**config.mk**
```make
export PLATFORM = asap7
export DESIGN_NAME = srisc_queued_core
export DESIGN_NICKNAME = d
export VERILOG_FILES = /design/src/rtl/srisc_queued_core.sv
export SDC_FILE = /design/constraint.sdc
export NUM_CORES = 1
export LEC_CHECK = 0
export BUFFER_PORTS_ARGS = -buffer_cell BUFx2_ASAP7_75t_R
export CAP_MARGIN = 25
export CORE_MARGIN = 1.5
export CORE_UTILIZATION = 65
export CORNER = TC
export DETAILED_ROUTE_END_ITERATION = 8
export GPL_TIMING_DRIVEN = 0
export PLACE_DENSITY = 0.87
export SLEW_MARGIN = 20
export SYNTH_ARGS = -nofsm -noshare
export SYNTH_HDL_FRONTEND = slang
export SYNTH_SLANG_ARGS = --single-unit
```
**constraint.sdc**
```tcl
# times in ps, capacitances in fF
create_clock -name clk -period 1000 [get_ports clk]
set_input_delay 100 -clock clk [delete_from_list [all_inputs] [get_ports clk]]
set_output_delay 100 -clock clk [all_outputs]
set_load 2 [all_outputs]
```
**src/rtl/srisc_queued_core.sv**
```systemverilog
// ============================================================================
// Module   : srisc_queued_core
// Purpose  : Queued Simple-RISC core with a parametrised DATA_W datapath.
//            The host preloads up to IQ_DEPTH 16-bit instructions, then
//            pulses s. The core drains the queue through an eight-entry
//            register file. Supported instructions are MOV imm, MOV reg,
//            ADD, CMP, AND and MVN, each with an optional shift of Rm.
// Revision : 1.0 - initial release
// ----------------------------------------------------------------------------
// Ports
//   clk      in   1       rising-edge clock
//   reset_n  in   1       asynchronous active-low reset; also flushes the queue
//   load_i   in   1       push in_i into the queue when it is not full
//   in_i     in   16      instruction word
//   s_i      in   1       start pulse; honoured only while idle with work queued
//   out_o    out  DATA_W  last value written to a register
//   n_o      out  1       negative flag (CMP only)
//   v_o      out  1       signed-overflow flag (CMP only)
//   z_o      out  1       zero flag (CMP only)
//   w_o      out  1       1 = idle / waiting, 0 = running
//   full_o   out  1       queue holds IQ_DEPTH entries
//   empty_o  out  1       queue holds no entries
//   ill_o    out  1       sticky: an illegal instruction was consumed
// ----------------------------------------------------------------------------
// Configuration macro
//   SRISC_STEP_EN  When defined, each accepted start executes exactly one
//                  queued instruction and then returns to idle.
// ============================================================================
`default_nettype none

module srisc_queued_core #(
  parameter int DATA_W   = 16,
  parameter int IQ_DEPTH = 4
) (
  input  logic              clk,
  input  logic              reset_n,
  input  logic              load_i,
  input  logic [15:0]       in_i,
  input  logic              s_i,
  output logic [DATA_W-1:0] out_o,
  output logic              n_o,
  output logic              v_o,
  output logic              z_o,
  output logic              w_o,
  output logic              full_o,
  output logic              empty_o,
  output logic              ill_o
);

  localparam int            AW      = (IQ_DEPTH > 1) ? $clog2(IQ_DEPTH) : 1;
  localparam logic [AW:0]   C_DEPTH = (AW+1)'(IQ_DEPTH);
  localparam logic [AW:0]   C_ONE   = (AW+1)'(1);

  typedef enum logic [2:0] {
    S_IDLE  = 3'd0,
    S_FETCH = 3'd1,
    S_RD_A  = 3'd2,
    S_RD_B  = 3'd3,
    S_EXEC  = 3'd4,
    S_WR    = 3'd5
  } state_t;

  typedef enum logic [2:0] {
    C_MOVI = 3'd0,
    C_MOVR = 3'd1,
    C_ADD  = 3'd2,
    C_CMP  = 3'd3,
    C_AND  = 3'd4,
    C_MVN  = 3'd5,
    C_ILL  = 3'd6
  } cls_t;

  // --------------------------------------------------------------------------
  // Helpers
  // --------------------------------------------------------------------------
  function automatic cls_t decode(input logic [15:0] iw);
    cls_t c;
    c = C_ILL;
    if (iw[15:13] == 3'b110) begin
      if (iw[12:11] == 2'b10)      c = C_MOVI;
      else if (iw[12:11] == 2'b00) c = C_MOVR;
    end else if (iw[15:13] == 3'b101) begin
      case (iw[12:11])
        2'b00:   c = C_ADD;
        2'b01:   c = C_CMP;
        2'b10:   c = C_AND;
        default: c = C_MVN;
      endcase
    end
    return c;
  endfunction

  function automatic logic [DATA_W-1:0] shift_op(input logic [DATA_W-1:0] v,
                                                 input logic [1:0]        sh);
    logic [DATA_W-1:0] r;
    case (sh)
      2'b01:   r = {v[DATA_W-2:0], 1'b0};          // LSL #1
      2'b10:   r = {1'b0, v[DATA_W-1:1]};          // LSR #1
      2'b11:   r = {v[DATA_W-1], v[DATA_W-1:1]};   // ASR #1
      default: r = v;
    endcase
    return r;
  endfunction

  // --------------------------------------------------------------------------
  // Instruction queue
  // --------------------------------------------------------------------------
  logic [15:0]   iq_mem [IQ_DEPTH];
  logic [AW-1:0] wr_ptr_q;
  logic [AW-1:0] rd_ptr_q;
  logic [AW:0]   cnt_q;
  logic          w_push;
  logic          w_pop;
  logic [15:0]   w_head;
  cls_t          w_head_cls;

  state_t        state_q;
  state_t        state_d;

  assign full_o     = (cnt_q == C_DEPTH);
  assign empty_o    = (cnt_q == '0);
  assign w_push     = load_i && !full_o;
  // FETCH is only entered with a non-empty queue, so the pop is always valid.
  assign w_pop      = (state_q == S_FETCH);
  assign w_head     = iq_mem[rd_ptr_q];
  assign w_head_cls = decode(w_head);

  // Storage needs no reset: the pointers alone define which entries are live.
  always_ff @(posedge clk) begin
    if (w_push) begin
      iq_mem[wr_ptr_q] <= in_i;
    end
  end

  always_ff @(posedge clk or negedge reset_n) begin
    if (!reset_n) begin
      wr_ptr_q <= '0;
      rd_ptr_q <= '0;
      cnt_q    <= '0;
    end else begin
      if (w_push) wr_ptr_q <= wr_ptr_q + 1'b1;
      if (w_pop)  rd_ptr_q <= rd_ptr_q + 1'b1;
      case ({w_push, w_pop})
        2'b10:   cnt_q <= cnt_q + 1'b1;
        2'b01:   cnt_q <= cnt_q - 1'b1;
        default: cnt_q <= cnt_q;
      endcase
    end
  end

  // --------------------------------------------------------------------------
  // Continue-or-stop decision at the end of an instruction.
  // An illegal instruction finishes in FETCH while its own entry is still
  // counted, so there it must look past the entry being popped.
  // --------------------------------------------------------------------------
  logic w_more_fetch;
  logic w_more;

`ifdef SRISC_STEP_EN
  assign w_more_fetch = 1'b0;
  assign w_more       = 1'b0;
`else
  assign w_more_fetch = (cnt_q > C_ONE);
  assign w_more       = !empty_o;
`endif

  // --------------------------------------------------------------------------
  // Datapath registers
  // --------------------------------------------------------------------------
  logic [15:0]       ir_q;
  logic [DATA_W-1:0] a_q;
  logic [DATA_W-1:0] b_q;
  logic [DATA_W-1:0] c_q;
  logic [DATA_W-1:0] out_q;
  logic [DATA_W-1:0] rf_q [8];
  logic              n_q;
  logic              v_q;
  logic              z_q;
  logic              ill_q;

  cls_t              w_ir_cls;
  logic [DATA_W-1:0] w_shb;
  logic [DATA_W-1:0] w_diff;
  logic [DATA_W-1:0] w_alu;
  logic [DATA_W-1:0] w_imm;
  logic [DATA_W-1:0] w_wr_val;
  logic [2:0]        w_wr_idx;
  logic              w_ovf;

  assign w_ir_cls = decode(ir_q);
  assign w_shb    = shift_op(b_q, ir_q[4:3]);
  assign w_diff   = a_q - w_shb;
  // Overflow on subtraction: operands differ in sign and the result sign
  // differs from the minuend.
  assign w_ovf    = (a_q[DATA_W-1] != w_shb[DATA_W-1]) &&
                    (w_diff[DATA_W-1] != a_q[DATA_W-1]);
  assign w_imm    = {{(DATA_W-8){ir_q[7]}}, ir_q[7:0]};

  always_comb begin
    w_alu = w_shb;
    case (w_ir_cls)
      C_ADD:   w_alu = a_q + w_shb;
      C_AND:   w_alu = a_q & w_shb;
      C_MVN:   w_alu = ~w_shb;
      C_CMP:   w_alu = w_diff;
      default: w_alu = w_shb;
    endcase
  end

  // MOV imm overlays the immediate on the Rd field, so its target is Rn.
  assign w_wr_val = (w_ir_cls == C_MOVI) ? w_imm      : c_q;
  assign w_wr_idx = (w_ir_cls == C_MOVI) ? ir_q[10:8] : ir_q[7:5];

  always_ff @(posedge clk or negedge reset_n) begin
    if (!reset_n) begin
      ir_q  <= '0;
      a_q   <= '0;
      b_q   <= '0;
      c_q   <= '0;
      out_q <= '0;
      n_q   <= 1'b0;
      v_q   <= 1'b0;
      z_q   <= 1'b0;
      ill_q <= 1'b0;
      for (int i = 0; i < 8; i++) begin
        rf_q[i] <= '0;
      end
    end else begin
      case (state_q)
        S_FETCH: begin
          ir_q <= w_head;
          if (w_head_cls == C_ILL) ill_q <= 1'b1;
        end
        S_RD_A: a_q <= rf_q[ir_q[10:8]];
        S_RD_B: b_q <= rf_q[ir_q[2:0]];
        S_EXEC: begin
          c_q <= w_alu;
          if (w_ir_cls == C_CMP) begin
            z_q <= (w_diff == '0);
            n_q <= w_diff[DATA_W-1];
            v_q <= w_ovf;
          end
        end
        S_WR: begin
          rf_q[w_wr_idx] <= w_wr_val;
          out_q          <= w_wr_val;
        end
        default: ;
      endcase
    end
  end

  // --------------------------------------------------------------------------
  // Control FSM
  // --------------------------------------------------------------------------
  always_ff @(posedge clk or negedge reset_n) begin
    if (!reset_n) state_q <= S_IDLE;
    else          state_q <= state_d;
  end

  always_comb begin
    state_d = state_q;
    case (state_q)
      S_IDLE: begin
        if (s_i && !empty_o) state_d = S_FETCH;
      end
      S_FETCH: begin
        case (w_head_cls)
          C_MOVI:              state_d = S_WR;
          C_MOVR, C_MVN:       state_d = S_RD_B;
          C_ADD, C_AND, C_CMP: state_d = S_RD_A;
          default:             state_d = w_more_fetch ? S_FETCH : S_IDLE;
        endcase
      end
      S_RD_A: state_d = S_RD_B;
      S_RD_B: state_d = S_EXEC;
      S_EXEC: begin
        if (w_ir_cls == C_CMP) state_d = w_more ? S_FETCH : S_IDLE;
        else                   state_d = S_WR;
      end
      S_WR:    state_d = w_more ? S_FETCH : S_IDLE;
      default: state_d = S_IDLE;
    endcase
  end

  assign w_o   = (state_q == S_IDLE);
  assign out_o = out_q;
  assign n_o   = n_q;
  assign v_o   = v_q;
  assign z_o   = z_q;
  assign ill_o = ill_q;

endmodule

`default_nettype wire
```
**asap7_excerpts/config.mk**
```make
# Some lines of asap7/config.mk
# The design's config.mk overrides what is set with ?=.
export DONT_USE_CELLS          = *x1p*_ASAP7* *xp*_ASAP7*
export DONT_USE_CELLS          += SDF* ICG*
export IO_PLACER_H             ?= M4
export IO_PLACER_V             ?= M5
export PLACE_DENSITY ?= 0.60
export MIN_ROUTING_LAYER       ?= M2
export MIN_CLK_ROUTING_LAYER   ?= M4
export MAX_ROUTING_LAYER       ?= M7
```
**asap7_excerpts/tech.lef**
```lef
# Some lines of asap7/lef/asap7_tech_1x_201209.lef
LAYER M2
  TYPE ROUTING ;
  DIRECTION HORIZONTAL ;
  WIDTH 0.018 ;
  PITCH 0.045 0.036 ;
END M2
LAYER M3
  TYPE ROUTING ;
  DIRECTION VERTICAL ;
  PITCH 0.036 ;
  WIDTH 0.018 ;
END M3
LAYER M4
  TYPE ROUTING ;
  DIRECTION HORIZONTAL ;
  PITCH 0.048 ;
  WIDTH 0.024 ;
END M4
LAYER M5
  TYPE ROUTING ;
  DIRECTION VERTICAL ;
  PITCH 0.048 ;
  WIDTH 0.024 ;
END M5
LAYER M6
  TYPE ROUTING ;
  DIRECTION HORIZONTAL ;
  PITCH 0.064 ;
  WIDTH 0.032 ;
END M6
LAYER M7
  TYPE ROUTING ;
  DIRECTION VERTICAL ;
  PITCH 0.064 ;
  WIDTH 0.032 ;
  TYPE ROUTING ;
  DIRECTION VERTICAL ;
END M7
# Some lines of asap7/lef/asap7sc7p5t_28_R_1x_220121a.lef
SITE asap7sc7p5t
  CLASS CORE ;
  SIZE 0.054 BY 0.270 ;
END asap7sc7p5t
```
**asap7_excerpts/setRC.tcl**
```tcl
# Some lines of asap7/setRC.tcl
# kohm/um and fF/um, for estimates until the routed wires are extracted.
set_layer_rc -layer M2 -resistance 4.62311E-02 -capacitance 1.84542E-01
set_layer_rc -layer M3 -resistance 3.63251E-02 -capacitance 1.53955E-01
set_layer_rc -layer M4 -resistance 2.03083E-02 -capacitance 1.89434E-01
set_layer_rc -layer M5 -resistance 1.93005E-02 -capacitance 1.71593E-01
set_layer_rc -layer M6 -resistance 1.18619E-02 -capacitance 1.76146E-01
set_layer_rc -layer M7 -resistance 1.25311E-02 -capacitance 1.47030E-01
set_wire_rc -signal -resistance 3.23151E-02 -capacitance 1.73323E-01
set_wire_rc -clock -resistance 5.13971E-02 -capacitance 1.44549E-01
```
**asap7_excerpts/cells.lib**
```liberty
/* An excerpt, not the whole library; the values are those that the flow read. Cells: for some kinds
   of gate, the type with the most total area after synthesis (run 1). It also covers part of the
   worst setup path after layout (run 1). Delay tables are given for some arcs of that path. Of an
   arc's conditions, only those that set its delay on the path are kept. The other tables are
   samples, cut to their first index points. All files have the units and conditions of the first.
   Everything else is left out. */
/* asap7/lib/NLDM/asap7sc7p5t_AO_RVT_TT_nldm_211120.lib.gz */
library (asap7sc7p5t_AO_RVT_TT_nldm_211120) {
  delay_model : table_lookup;
  capacitive_load_unit (1,ff);
  leakage_power_unit : "1pW";
  time_unit : "1ps";
  voltage_unit : "1V";
  nom_temperature : 25;
  nom_voltage : 0.7;
  operating_conditions (PVT_0P7V_25C) {
    process : 1;
    temperature : 25;
    voltage : 0.7;
  }
  cell (AO21x1_ASAP7_75t_R) {
    area : 0.08748;
    leakage_power () {
      value : 121.333;
    }
    pin (Y) {
      direction : output;
      function : "(A1 * A2) + (B)";
    }
    pin (A1) {
      direction : input;
      capacitance : 0.556025;
      rise_capacitance : 0.556025;
      fall_capacitance : 0.547479;
    }
    pin (A2) {
      direction : input;
      capacitance : 0.57002;
      rise_capacitance : 0.57002;
      fall_capacitance : 0.56961;
    }
    pin (B) {
      direction : input;
      capacitance : 0.570737;
      rise_capacitance : 0.56451;
      fall_capacitance : 0.570737;
    }
  }
}
/* asap7/lib/NLDM/asap7sc7p5t_OA_RVT_TT_nldm_211120.lib.gz */
library (asap7sc7p5t_OA_RVT_TT_nldm_211120) {
  lu_table_template (delay_template_7x7_x1) {
    variable_1 : input_net_transition;
    variable_2 : total_output_net_capacitance;
  }
  cell (OA211x2_ASAP7_75t_R) {
    area : 0.11664;
    leakage_power () {
      value : 158.446;
    }
    pin (Y) {
      direction : output;
      function : "(A1 * B * C) + (A2 * B * C)";
    }
    pin (A1) {
      direction : input;
      capacitance : 0.488092;
      rise_capacitance : 0.483123;
      fall_capacitance : 0.488092;
    }
    pin (A2) {
      direction : input;
      capacitance : 0.516908;
      rise_capacitance : 0.516651;
      fall_capacitance : 0.516908;
    }
    pin (B) {
      direction : input;
      capacitance : 0.393812;
      rise_capacitance : 0.393812;
      fall_capacitance : 0.387549;
    }
    pin (C) {
      direction : input;
      capacitance : 0.404454;
      rise_capacitance : 0.404454;
      fall_capacitance : 0.395856;
    }
  }
  cell (OA22x2_ASAP7_75t_R) {
    area : 0.1458;
    pin (Y) {
      direction : output;
      function : "(A1 * B1) + (A1 * B2) + (A2 * B1) + (A2 * B2)";
      timing () {
        related_pin : "B2";
        timing_sense : positive_unate;
        timing_type : combinational;
        when : "(A1 * !A2 * !B1)";
        cell_fall (delay_template_7x7_x1) {
          index_1 ("5, 10, 20, 40, 80, 160, 320");
          index_2 ("1.44, 2.88, 5.76, 11.52, 23.04, 46.08, 92.16");
          values ( \
            "26.0061, 29.6934, 35.6772, 45.9873, 65.1506, 102.704, 177.525", \
            "27.5207, 31.2037, 37.1875, 47.4945, 66.6625, 104.219, 179.033", \
            "30.7048, 34.3799, 40.3625, 50.6736, 69.8527, 107.409, 182.238", \
            "37.0852, 40.7618, 46.7563, 57.0866, 76.2784, 113.841, 188.675", \
            "47.0149, 50.8997, 57.0937, 67.612, 86.8974, 124.476, 199.3", \
            "60.6523, 64.8823, 71.4416, 82.1605, 101.595, 139.324, 214.186", \
            "79.3786, 84.1982, 91.3583, 102.576, 122.135, 159.809, 234.776" \
          );
        }
      }
    }
    pin (A1) {
      direction : input;
      capacitance : 0.547235;
      rise_capacitance : 0.540577;
      fall_capacitance : 0.547235;
    }
    pin (A2) {
      direction : input;
      capacitance : 0.585863;
      rise_capacitance : 0.585863;
      fall_capacitance : 0.585277;
    }
    pin (B1) {
      direction : input;
      capacitance : 0.500152;
      rise_capacitance : 0.500072;
      fall_capacitance : 0.500152;
    }
    pin (B2) {
      direction : input;
      capacitance : 0.554659;
      rise_capacitance : 0.554659;
      fall_capacitance : 0.547861;
    }
  }
}
/* asap7/lib/NLDM/asap7sc7p5t_SEQ_RVT_TT_nldm_220123.lib */
library (asap7sc7p5t_SEQ_RVT_TT_nldm_220123) {
  power_lut_template (passive_power_template_7x1) {
    variable_1 : input_transition_time;
  }
  cell (DFFASRHQNx1_ASAP7_75t_R) {
    area : 0.37908;
    leakage_power () {
      value : 288.555;
    }
    pin (QN) {
      direction : output;
      function : "IQN";
    }
    pin (CLK) {
      direction : input;
      capacitance : 0.462899;
      rise_capacitance : 0.462899;
      fall_capacitance : 0.461096;
      internal_power () {
        when : "(!D * !RESETN * !SETN * !QN)";
        rise_power (passive_power_template_7x1) {
          index_1 ("5, 10");
          values ( \
            "0.267014, 0.264108" \
          );
        }
      }
    }
    pin (D) {
      direction : input;
      capacitance : 0.561679;
      rise_capacitance : 0.561679;
      fall_capacitance : 0.558755;
    }
    pin (RESETN) {
      direction : input;
      capacitance : 0.73979;
      rise_capacitance : 0.73979;
      fall_capacitance : 0.737324;
    }
    pin (SETN) {
      direction : input;
      capacitance : 1.07945;
      rise_capacitance : 1.07724;
      fall_capacitance : 1.07945;
    }
    ff (IQN,IQNN) {
      clear : "!SETN";
      clocked_on : "CLK";
      next_state : "!D";
      preset : "!RESETN";
    }
  }
}
/* asap7/lib/NLDM/asap7sc7p5t_SIMPLE_RVT_TT_nldm_211120.lib.gz */
library (asap7sc7p5t_SIMPLE_RVT_TT_nldm_211120) {
  lu_table_template (delay_template_7x7_x1) {
    variable_1 : input_net_transition;
    variable_2 : total_output_net_capacitance;
  }
  cell (FAx1_ASAP7_75t_R) {
    area : 0.20412;
    pin (CON) {
      direction : output;
      function : "(!A * !B) + (!A * !CI) + (!B * !CI)";
      timing () {
        related_pin : "B";
        timing_sense : negative_unate;
        timing_type : combinational;
        when : "(A * !CI)";
        cell_fall (delay_template_7x7_x1) {
          index_1 ("5, 10, 20, 40, 80, 160, 320");
          index_2 ("0.72, 1.44, 2.88, 5.76, 11.52, 23.04, 46.08");
          values ( \
            "15.7231, 19.987, 28.323, 44.902, 77.5839, 142.936, 273.584", \
            "17.213, 21.5257, 29.8683, 46.3445, 79.1038, 144.464, 275.067", \
            "20.4718, 24.7767, 33.1976, 49.7263, 82.5857, 147.902, 278.431", \
            "26.1427, 31.0518, 39.6323, 56.3047, 89.08, 154.502, 285.005", \
            "34.0301, 40.6195, 51.7009, 69.926, 102.826, 168.187, 298.465", \
            "44.0938, 53.0143, 67.971, 91.7426, 129.305, 194.483, 325.21", \
            "56.9981, 68.8583, 88.4316, 121.075, 171.821, 248.868, 379.716" \
          );
        }
      }
    }
    pin (SN) {
      direction : output;
      function : "(A * B * !CI) + (A * !B * CI) + (!A * B * CI) + (!A * !B * !CI)";
    }
    pin (A) {
      direction : input;
      capacitance : 1.82696;
      rise_capacitance : 1.82329;
      fall_capacitance : 1.82696;
    }
    pin (B) {
      direction : input;
      capacitance : 1.99671;
      rise_capacitance : 1.99586;
      fall_capacitance : 1.99671;
    }
    pin (CI) {
      direction : input;
      capacitance : 1.49446;
      rise_capacitance : 1.4923;
      fall_capacitance : 1.49446;
    }
  }
  cell (NAND2x1_ASAP7_75t_R) {
    area : 0.08748;
    leakage_power () {
      value : 91.2355;
    }
    pin (Y) {
      direction : output;
      function : "(!A) + (!B)";
    }
    pin (A) {
      direction : input;
      capacitance : 0.990183;
      rise_capacitance : 0.990183;
      fall_capacitance : 0.953971;
    }
    pin (B) {
      direction : input;
      capacitance : 0.990331;
      rise_capacitance : 0.988843;
      fall_capacitance : 0.990331;
    }
  }
  cell (NOR2x1_ASAP7_75t_R) {
    area : 0.08748;
    leakage_power () {
      value : 82.0628;
    }
    pin (Y) {
      direction : output;
      function : "(!A * !B)";
    }
    pin (A) {
      direction : input;
      capacitance : 1.00136;
      rise_capacitance : 0.963743;
      fall_capacitance : 1.00136;
    }
    pin (B) {
      direction : input;
      capacitance : 1.01718;
      rise_capacitance : 1.01718;
      fall_capacitance : 1.01471;
    }
  }
}
```
Use of the excerpt's cells after synthesis (run 1)
{"lib_cell": "DFFASRHQNx1", "count": 222, "area_um2": 84.156}
{"lib_cell": "AO21x1", "count": 298, "area_um2": 26.069}
{"lib_cell": "NOR2x1", "count": 263, "area_um2": 23.007}
{"lib_cell": "NAND2x1", "count": 231, "area_um2": 20.208}
{"lib_cell": "OA211x2", "count": 155, "area_um2": 18.079}
{"lib_cell": "FAx1", "count": 2, "area_um2": 0.408}
{"lib_cell": "OA22x2", "count": 2, "area_um2": 0.292}
{"lib_cell": "types not in the excerpt (43)", "count": 909, "area_um2": 98.284}
{"lib_cell": "all cells", "count": 2082, "area_um2": 270.503}

Worst setup path after layout (run 1), arc by arc
Extracted parasitics: loads include the wires, and delays are computed at the effective capacitance, not at the whole load.
{"block": "layout_launch", "path_type": "reg2reg", "launch_clock_arrival_ps": 99.9}
{"lib_cell": "DFFASRHQNx1", "arc": "CLK -> QN", "edge_in_out": "rise -> fall", "input_wire_delay_ps": 0.0, "input_transition_ps": 15.4, "fanout": 1, "load_cap_fF": 2.35, "cell_delay_ps": 67.4, "out_arrival_ps": 167.3}
{"lib_cell": "BUFx12f", "arc": "A -> Y", "edge_in_out": "fall -> fall", "input_wire_delay_ps": 0.1, "input_transition_ps": 34.9, "fanout": 9, "load_cap_fF": 13.57, "cell_delay_ps": 27.5, "out_arrival_ps": 194.9}
{"lib_cell": "INVx4", "arc": "A -> Y", "edge_in_out": "fall -> rise", "input_wire_delay_ps": 3.8, "input_transition_ps": 19.5, "fanout": 4, "load_cap_fF": 4.29, "cell_delay_ps": 12.7, "out_arrival_ps": 211.5}
{"lib_cell": "BUFx6f", "arc": "A -> Y", "edge_in_out": "rise -> rise", "input_wire_delay_ps": 0.2, "input_transition_ps": 15.0, "fanout": 10, "load_cap_fF": 11.50, "cell_delay_ps": 23.9, "out_arrival_ps": 235.6}
{"lib_cell": "BUFx6f", "arc": "A -> Y", "edge_in_out": "rise -> rise", "input_wire_delay_ps": 2.4, "input_transition_ps": 23.3, "fanout": 10, "load_cap_fF": 12.12, "cell_delay_ps": 27.1, "out_arrival_ps": 265.0}
{"lib_cell": "AOI211x1", "arc": "A2 -> Y", "edge_in_out": "rise -> fall", "input_wire_delay_ps": 0.7, "input_transition_ps": 23.2, "fanout": 2, "load_cap_fF": 2.36, "cell_delay_ps": 30.1, "out_arrival_ps": 295.8}
{"lib_cell": "NOR2x1", "arc": "B -> Y", "edge_in_out": "fall -> rise", "input_wire_delay_ps": 0.3, "input_transition_ps": 46.2, "fanout": 6, "load_cap_fF": 8.25, "cell_delay_ps": 50.6, "out_arrival_ps": 346.7}
{"lib_cell": "FAx1", "arc": "B -> CON", "edge_in_out": "rise -> fall", "input_wire_delay_ps": 1.2, "input_transition_ps": 81.8, "fanout": 5, "load_cap_fF": 5.01, "cell_delay_ps": 65.4, "out_arrival_ps": 413.3}
{"lib_cell": "AND2x2", "arc": "B -> Y", "edge_in_out": "fall -> fall", "input_wire_delay_ps": 0.6, "input_transition_ps": 85.0, "fanout": 1, "load_cap_fF": 0.52, "cell_delay_ps": 38.5, "out_arrival_ps": 452.4}
{"lib_cell": "OA211x2", "arc": "C -> Y", "edge_in_out": "fall -> fall", "input_wire_delay_ps": 0.0, "input_transition_ps": 10.0, "fanout": 1, "load_cap_fF": 0.65, "cell_delay_ps": 36.4, "out_arrival_ps": 488.9}
{"lib_cell": "OR4x1", "arc": "B -> Y", "edge_in_out": "fall -> fall", "input_wire_delay_ps": 0.0, "input_transition_ps": 12.7, "fanout": 1, "load_cap_fF": 1.18, "cell_delay_ps": 38.5, "out_arrival_ps": 527.5}
{"lib_cell": "MAJx2", "arc": "C -> Y", "edge_in_out": "fall -> fall", "input_wire_delay_ps": 0.1, "input_transition_ps": 17.3, "fanout": 4, "load_cap_fF": 3.56, "cell_delay_ps": 35.6, "out_arrival_ps": 563.1}
{"lib_cell": "OA211x2", "arc": "A1 -> Y", "edge_in_out": "fall -> fall", "input_wire_delay_ps": 0.6, "input_transition_ps": 20.3, "fanout": 4, "load_cap_fF": 4.06, "cell_delay_ps": 41.5, "out_arrival_ps": 605.2}
{"lib_cell": "OA211x2", "arc": "A1 -> Y", "edge_in_out": "fall -> fall", "input_wire_delay_ps": 1.0, "input_transition_ps": 25.7, "fanout": 2, "load_cap_fF": 2.44, "cell_delay_ps": 39.2, "out_arrival_ps": 645.4}
{"lib_cell": "OA22x2", "arc": "B2 -> Y", "edge_in_out": "fall -> fall", "input_wire_delay_ps": 0.4, "input_transition_ps": 19.2, "fanout": 1, "load_cap_fF": 1.60, "cell_delay_ps": 30.8, "out_arrival_ps": 676.7}
{"lib_cell": "XNOR2x1", "arc": "B -> Y", "edge_in_out": "fall -> fall", "input_wire_delay_ps": 0.1, "input_transition_ps": 12.8, "fanout": 2, "load_cap_fF": 2.47, "cell_delay_ps": 25.7, "out_arrival_ps": 702.5}
{"lib_cell": "OR4x1", "arc": "A -> Y", "edge_in_out": "fall -> fall", "input_wire_delay_ps": 0.2, "input_transition_ps": 37.3, "fanout": 1, "load_cap_fF": 1.43, "cell_delay_ps": 43.7, "out_arrival_ps": 746.4}
{"lib_cell": "OAI22x1", "arc": "B1 -> Y", "edge_in_out": "fall -> rise", "input_wire_delay_ps": 0.2, "input_transition_ps": 19.4, "fanout": 1, "load_cap_fF": 0.60, "cell_delay_ps": 15.5, "out_arrival_ps": 762.1}
{"block": "layout_capture", "arrival_time_ps": 762.1, "required_ps": 1081.6, "slack_ps": 319.5}

==> results.json, run 1 <==
{
  "outcome": "finished, final reports clean",
  "required_ps": 1082,
  "wirelength_m2_mm": 2.06,
  "power.density_mw_per_mm2": 8850,
  "power_frac_clock_pct": 11.2,
  "syn-cell-area_um2": 271,
  "slew_violations": 0,
  "arrival_ps": 762,
  "antenna_left": 0,
  "crit_path_end_kind": "flip-flop",
  "pwr-share-comb_pct": 62.8,
  "grt_max_degree": 85,
  "cts_setup_buffers": 0,
  "leakagePower_uw": 0.214,
  "ys_top_cells_by_area": "DFFASRHQNx1 31%, AO21x1 9.6%, NOR2x1 8.5%",
  "tightest_slew_ps": 140,
  "final-setup-viol-count": 0,
  "die_y_um": 23.4,
  "synth_compound_area_share_pct": 28.8,
  "drive_gt1_share_pct": 29.9,
  "post-route-period-util_pct": 68.1,
  "post_drt_wl_per_cell_um": 2.64,
  "drtPass1Iterations": 4,
  "start_kind": "flip-flop",
  "yosys.area_share.xor_xnor_pct": 2.44,
  "clock_path_buffers": 3,
  "numCtsBuffers": 35,
  "yosysTopAreaCell": "DFFASRHQNx1",
  "slew_headroom_pct": 56.3,
  "cts_hold_buf": 0,
  "rsz0062_at_grt": "false",
  "cts_max_level": 2,
  "ir_worst_vdd_uv": 3420,
  "synth_top_area_share_pct": 31.1,
  "drv_cap": 0,
  "synth_fa_ha_area_share_pct": 0.879,
  "holdCritPathClass": "primary input to asynchronous set/reset pin",
  "synth_warnings": 1,
  "ys_async_sr_fraction_pct": 77.6,
  "gp_congestion": 0.638,
  "cts_tree": "built",
  "clk_latency_ps": 102,
  "hold_violations": 0,
  "swShare_pct": 43.2,
  "total_power_uw": 2640,
  "ys_ff_latch": 286,
  "critPathMaxFanout": 10,
  "start_util_pct": 65.6,
  "placeableCoreArea_um2": 412,
  "syn_to_final_growth_pct": 10.2,
  "grtUsageTotal_pct": 14.3,
  "overflow": 0,
  "num_antenna_cells": 0,
  "min_period_ps": 681,
  "utilization_pct": 72.3,
  "synth-simple-area-share_pct": 22.6,
  "vias": 20900,
  "drc": 0,
  "cts.sink_count": 286,
  "pre_cts_ws_ps": 328,
  "drt-initial-drc-count": 670,
  "synth_comb_area_leader": "compound AO/OA/AOI/OAI gates",
  "cts_root_buffer": "BUFx4",
  "ios": 43,
  "vias_per_cell": 8.17,
  "yosysMostFrequentCell": "AO21x1",
  "tns_ps": 0,
  "grt_pass1_wl_mm": 10.1,
  "cts_resized": 0,
  "final_nets": 2406,
  "syn_area_per_cell_um2": 0.130,
  "dr_wl_m3_mm": 3.26,
  "clkSlewWorstSetupHoldPaths_ps": 15,
  "ys_types": 50,
  "drt-total-wl_mm": 6.76,
  "p_int_uw": 1500,
  "clock.fmax_mhz": 1470,
  "synth_cells": 2082,
  "synthTopCellsByCount": "298 x AO21x1, 263 x NOR2x1, 231 x NAND2x1",
  "io_buffers": 42,
  "p_sw_uw": 1140,
  "p_seq_share_pct": 26.0,
  "num_rows": 75,
  "grt_pass1_vias": 18100,
  "rrSetupSlack_ps": 319,
  "ys_seq_area_share_pct": 38.0,
  "dieArea_um2": 548,
  "fp.dieW_um": 23.4,
  "fin_skew_ps": 8.47,
  "path_class": "flip-flop to flip-flop",
  "post-dp-hpwl_mm": 4.99,
  "setup_ws_ps": 319,
  "dominantRegCellSynth": "DFFASRHQNx1",
  "wl_m4_mm": 1.24
}
[final timing paths]
check	start	to	cells past startpoint
max	ir_q[3]	z_o	17
max reg2reg	ir_q[3]	z_o	17
min reg2reg	z_o	z_o	1
min	reset_n	rf_q[117]	1
max in group asynchronous	reset_n	c_q[13]	2
min in group clk	in_i[13]	iq_mem[1][13]	2
[cell usage in the layout, fill, tap and decap left out, types with 14 or more instances in the layout]
cell           n
AO221x1       21
INVx1        175
TIEHIx1      222
BUFx8         38
DFFHQNx1      64
AOI21x1       33
MAJx2         15
AO21x1       298
BUFx2        183
OR3x1         64
AND3x1        21
AO211x2       17
OA211x2      155
NAND2x1      231
XNOR2x2       31
DFFASRHQNx1  222
NOR2x1       263
AND2x2        64
OA21x2       146
OR4x1         14
OAI21x1       15
[power groups by stage]
stage	logic (uW)	clock network [uW]	registers, uW
after floorplan	1390	0	666
after global placement	1600	0	688
after detailed placement	1630	0	689
after CTS	1630	293	683
after global routing	1710	306	693
final	1660	295	686
[routing by layer]
metal | track usage (%) | up-vias | part of all wire, %
M7 | 0 | - | 0
M5 | 2.92 | 8 | 3.0
M6 | 0 | 0 | 0.074
M2 | 33.9 | 11200 | 30
M3 | 28.4 | 2010 | 48
M1 | - | 7464 | -
M4 | 4.81 | 194 | 18
[through the flow]
step	hold WS (ps)	instance area (um2)	instances
floorplan	55.0	280	2303
global placement	58.3	288	2495
detailed placement	57.8	289	2497
CTS	12.7	298	2559
global route	7.47	298	2559
finish	12.2	298	2559
[critical path, cell delays in order (launching register included)]
cell,delay (ps)
DFFASRHQNx1,67
BUFx12f,28
INVx4,13
BUFx6f,24
BUFx6f,27
AOI211x1,30
NOR2x1,51
FAx1,65
AND2x2,39
OA211x2,36
OR4x1,39
MAJx2,36
OA211x2,42
OA211x2,39
OA22x2,31
XNOR2x1,26
OR4x1,44
OAI22x1,15
[registers in the layout, indices dropped and copies added, names as in the netlist, 3 cells and up]
register and flops:
iq_mem 64, ir_q 16, cnt_q 3, state_q 3, a_q 16, b_q 16, out_o 16, rf_q 128
c_q 16
[layout make-up]
type	instances	area, um2
multi-input combinational	1470	148
fill	2055	114
sequential	286	103
buffer	149	11.8
tie	222	9.71
clock buffer	56	8.81
inverter	176	7.77
tap	150	4.37
timing repair buffer	44	4.04
clock inverter	6	0.700
[logic make-up after synthesis]
logic type | after synthesis
AOI/OAI and AO/OA | 724
xor gates and xnor gates | 41
DFF | 286
adders and majority gates | 17
other | 1
buffers and inverters | 325
and+or+nand+nor | 688
Note: power is estimated with default switching activity, not from simulation.
==> inputs of run 2 (changes only) <==
--- a/config.mk
+++ b/config.mk
@@ -8,11 +8,11 @@
 export BUFFER_PORTS_ARGS = -buffer_cell BUFx2_ASAP7_75t_R
 export CAP_MARGIN = 25
 export CORE_MARGIN = 1.5
-export CORE_UTILIZATION = 65
+export CORE_UTILIZATION = 57
 export CORNER = TC
 export DETAILED_ROUTE_END_ITERATION = 8
 export GPL_TIMING_DRIVEN = 0
-export PLACE_DENSITY = 0.87
+export PLACE_DENSITY = 0.82
 export SLEW_MARGIN = 20
 export SYNTH_ARGS = -nofsm -noshare
 export SYNTH_HDL_FRONTEND = slang
==> constraint.sdc (replaced) <==
# times in ps, capacitances in fF
create_clock -name clk -period 570 [get_ports clk]
set_input_delay 57 -clock clk [delete_from_list [all_inputs] [get_ports clk]]
set_output_delay 57 -clock clk [all_outputs]
set_load 2 [all_outputs]
==> results.json, run 2 (synthesis gave the netlist of run 1 again) <==
{
  "outcome": "finished, final reports clean",
  "post_drt_wl_per_cell_um": 2.60,
  "clk_latency_ps": 92,
  "num_rows": 80,
  "vias_per_cell": 8.14,
  "die_y_um": 24.8,
  "largest_reg_flops": 128,
  "fin_cells": 2571,
  "setup_ws_ps": 1.13,
  "io_buffers": 42,
  "regMostFlops": "rf_q",
  "fp.dieW_um": 24.8,
  "drt-initial-drc-count": 615,
  "layout_commonest_cell": "AO21x1",
  "slew_violations": 0,
  "pre_cts_ws_ps": -59.5,
  "p_seq_share_pct": 26.1,
  "drive_gt1_share_pct": 30.2,
  "mostFrequentLayoutCells": "298 x AO21x1, 261 x NOR2x1, 229 x NAND2x1",
  "placeableCoreArea_um2": 470,
  "start_util_pct": 57.5,
  "swShare_pct": 43.3,
  "dieArea_um2": 614,
  "hold_violations": 0,
  "gp_congestion": 0.662,
  "power_frac_clock_pct": 9.9,
  "p_int_uw": 2610,
  "drc": 0,
  "grtUsageTotal_pct": 12.6,
  "drtPass1Iterations": 4,
  "min_period_ps": 569,
  "vias": 20900,
  "slew_headroom_pct": 32.3,
  "fin_hold_ws_ps": 3.76,
  "rsz0062_at_grt": "true",
  "numCtsBuffers": 18,
  "tns_ps": 0,
  "min_path_cells": 4,
  "antenna_left": 0,
  "required_ps": 637,
  "cts_max_level": 1,
  "post-dp-hpwl_mm": 4.95,
  "clock_path_buffers": 3,
  "grt_pass1_wl_mm": 10.0,
  "pwr-share-comb_pct": 64.0,
  "syn_to_final_growth_pct": 10.8,
  "worstRegToRegCells": 16,
  "ios": 43,
  "path_class": "flip-flop to flip-flop",
  "stdcell_area_um2": 300,
  "largestRegisters": "rf_q x128, iq_mem x64",
  "drt-total-wl_mm": 6.67,
  "cts_root_buffer": "BUFx8",
  "crit_path_end_kind": "flip-flop",
  "fin_skew_ps": 10.1,
  "grt_pass1_vias": 18400,
  "leakagePower_uw": 0.216,
  "grt_max_degree": 84,
  "ir_worst_vdd_uv": 7790,
  "critPathMaxFanout": 6,
  "num_antenna_cells": 0,
  "final-setup-viol-count": 0,
  "cts.sink_count": 286,
  "arrival_ps": 636,
  "drv_cap": 0,
  "start_kind": "flip-flop",
  "overflow": 0,
  "tightest_slew_ps": 217,
  "place_inst": 2507,
  "clock.fmax_mhz": 1760,
  "p_sw_uw": 1990,
  "placed_area_um2": 289,
  "final_nets": 2422,
  "clkSlewWorstSetupHoldPaths_ps": 18,
  "holdCritPathClass": "primary input to flip-flop",
  "cts_tree": "built",
  "power.density_mw_per_mm2": 15300,
  "post-route-period-util_pct": 99.8
}
==> run 2: cell types whose count changed in the layout (fill, tap and decap cells not counted), moves of 2 or more <==
cell	change
BUFx4f	-3
BUFx8	-33
BUFx2	+15
NAND2x1	-2
NAND2x2	+2
NOR2x2	+2
BUFx3	+13
BUFx16f	+16
BUFx4	-5
NOR2x1	-2
BUFx6f	-2
INVx3	-2
==> run 2: final cells by class <==
| type | count | area [um2] |
|---|---|---|
| Clock inverter | 6 | 0.977 |
| Clock buffer | 25 | 6.33 |
| Timing Repair inverter | 1 | 0.117 |
| Sequential cell | 286 | 103 |
| Timing Repair Buffer | 81 | 7.00 |
| Fill cell | 2332 | 170 |
| Buffer | 144 | 11.6 |
| Inverter | 176 | 7.92 |
| Tap cell | 160 | 4.67 |
| Multi-Input combinational cell | 1470 | 149 |
| Tie cell | 222 | 9.71 |
==> run 2: worst paths after layout <==
check / slack (ps) / start / end
setup / recovery: 1 / ir_q[3] / z_o
hold / removal: 4 / s_i / state_q[0]
setup reg to reg: 1 / ir_q[3] / z_o
hold reg to reg: 57 / z_o / z_o
max in group asynchronous: 440 / reset_n / rf_q[30]
min in group asynchronous: 7 / reset_n / b_q[13]
==> run 2: worst max-delay path: stages, from the launching register on <==
cell and delay [ps]:
DFFASRHQNx1 59, BUFx12 31, BUFx12f 20, AND2x4 19, AOI211x1 18, NOR2x2 28, FAx1 33, AND2x2 31
OA211x2 34, OR4x1 41, MAJx2 38, OA211x2 40, OA211x2 37, OA22x2 30, XNOR2x1 23, OR4x1 43
OAI22x1 17
==> run 2: timing repair <==
item | CTS | global route
resized for setup | 4 | 14
endpoints found under the hold margin | 124 | 0
endpoints found under the setup margin | 4 | 3
setup buffers | 11 | 7
hold buffers | 19 | 0
gates cloned | 0 | 1
pin swaps | 8 | 14
==> run 2: layer usage <==
| metal | wire length [um] | up-vias | global-route usage, % |
|---|---|---|---|
| M7 | 0 | - | 0 |
| M6 | 19 | 0 | 0.218 |
| M5 | 144 | 20 | 1.78 |
| M4 | 970 | 165 | 3.50 |
| M3 | 3410 | 1772 | 27.0 |
| M2 | 2130 | 11500 | 28.8 |
| M1 | - | 7484 | - |
==> run 2: power groups by stage <==
stage	registers [uW]	clock network, uW	logic, uW
4_1_cts	1200	455	2860
2_1_floorplan	1170	0	2450
5_1_grt	1220	473	3030
6_report	1200	455	2940
3_5_place_dp	1210	0	2840
3_3_place_gp	1210	0	2800
==> run 2: stage by stage <==
stage | total power (uW) | utilization (%)
2_1_floorplan | 3620 | -
3_3_place_gp | 4010 | 61.3
3_5_place_dp | 4040 | 61.5
4_1_cts | 4520 | 63.4
5_1_grt | 4720 | 63.8
6_report | 4600 | 63.8
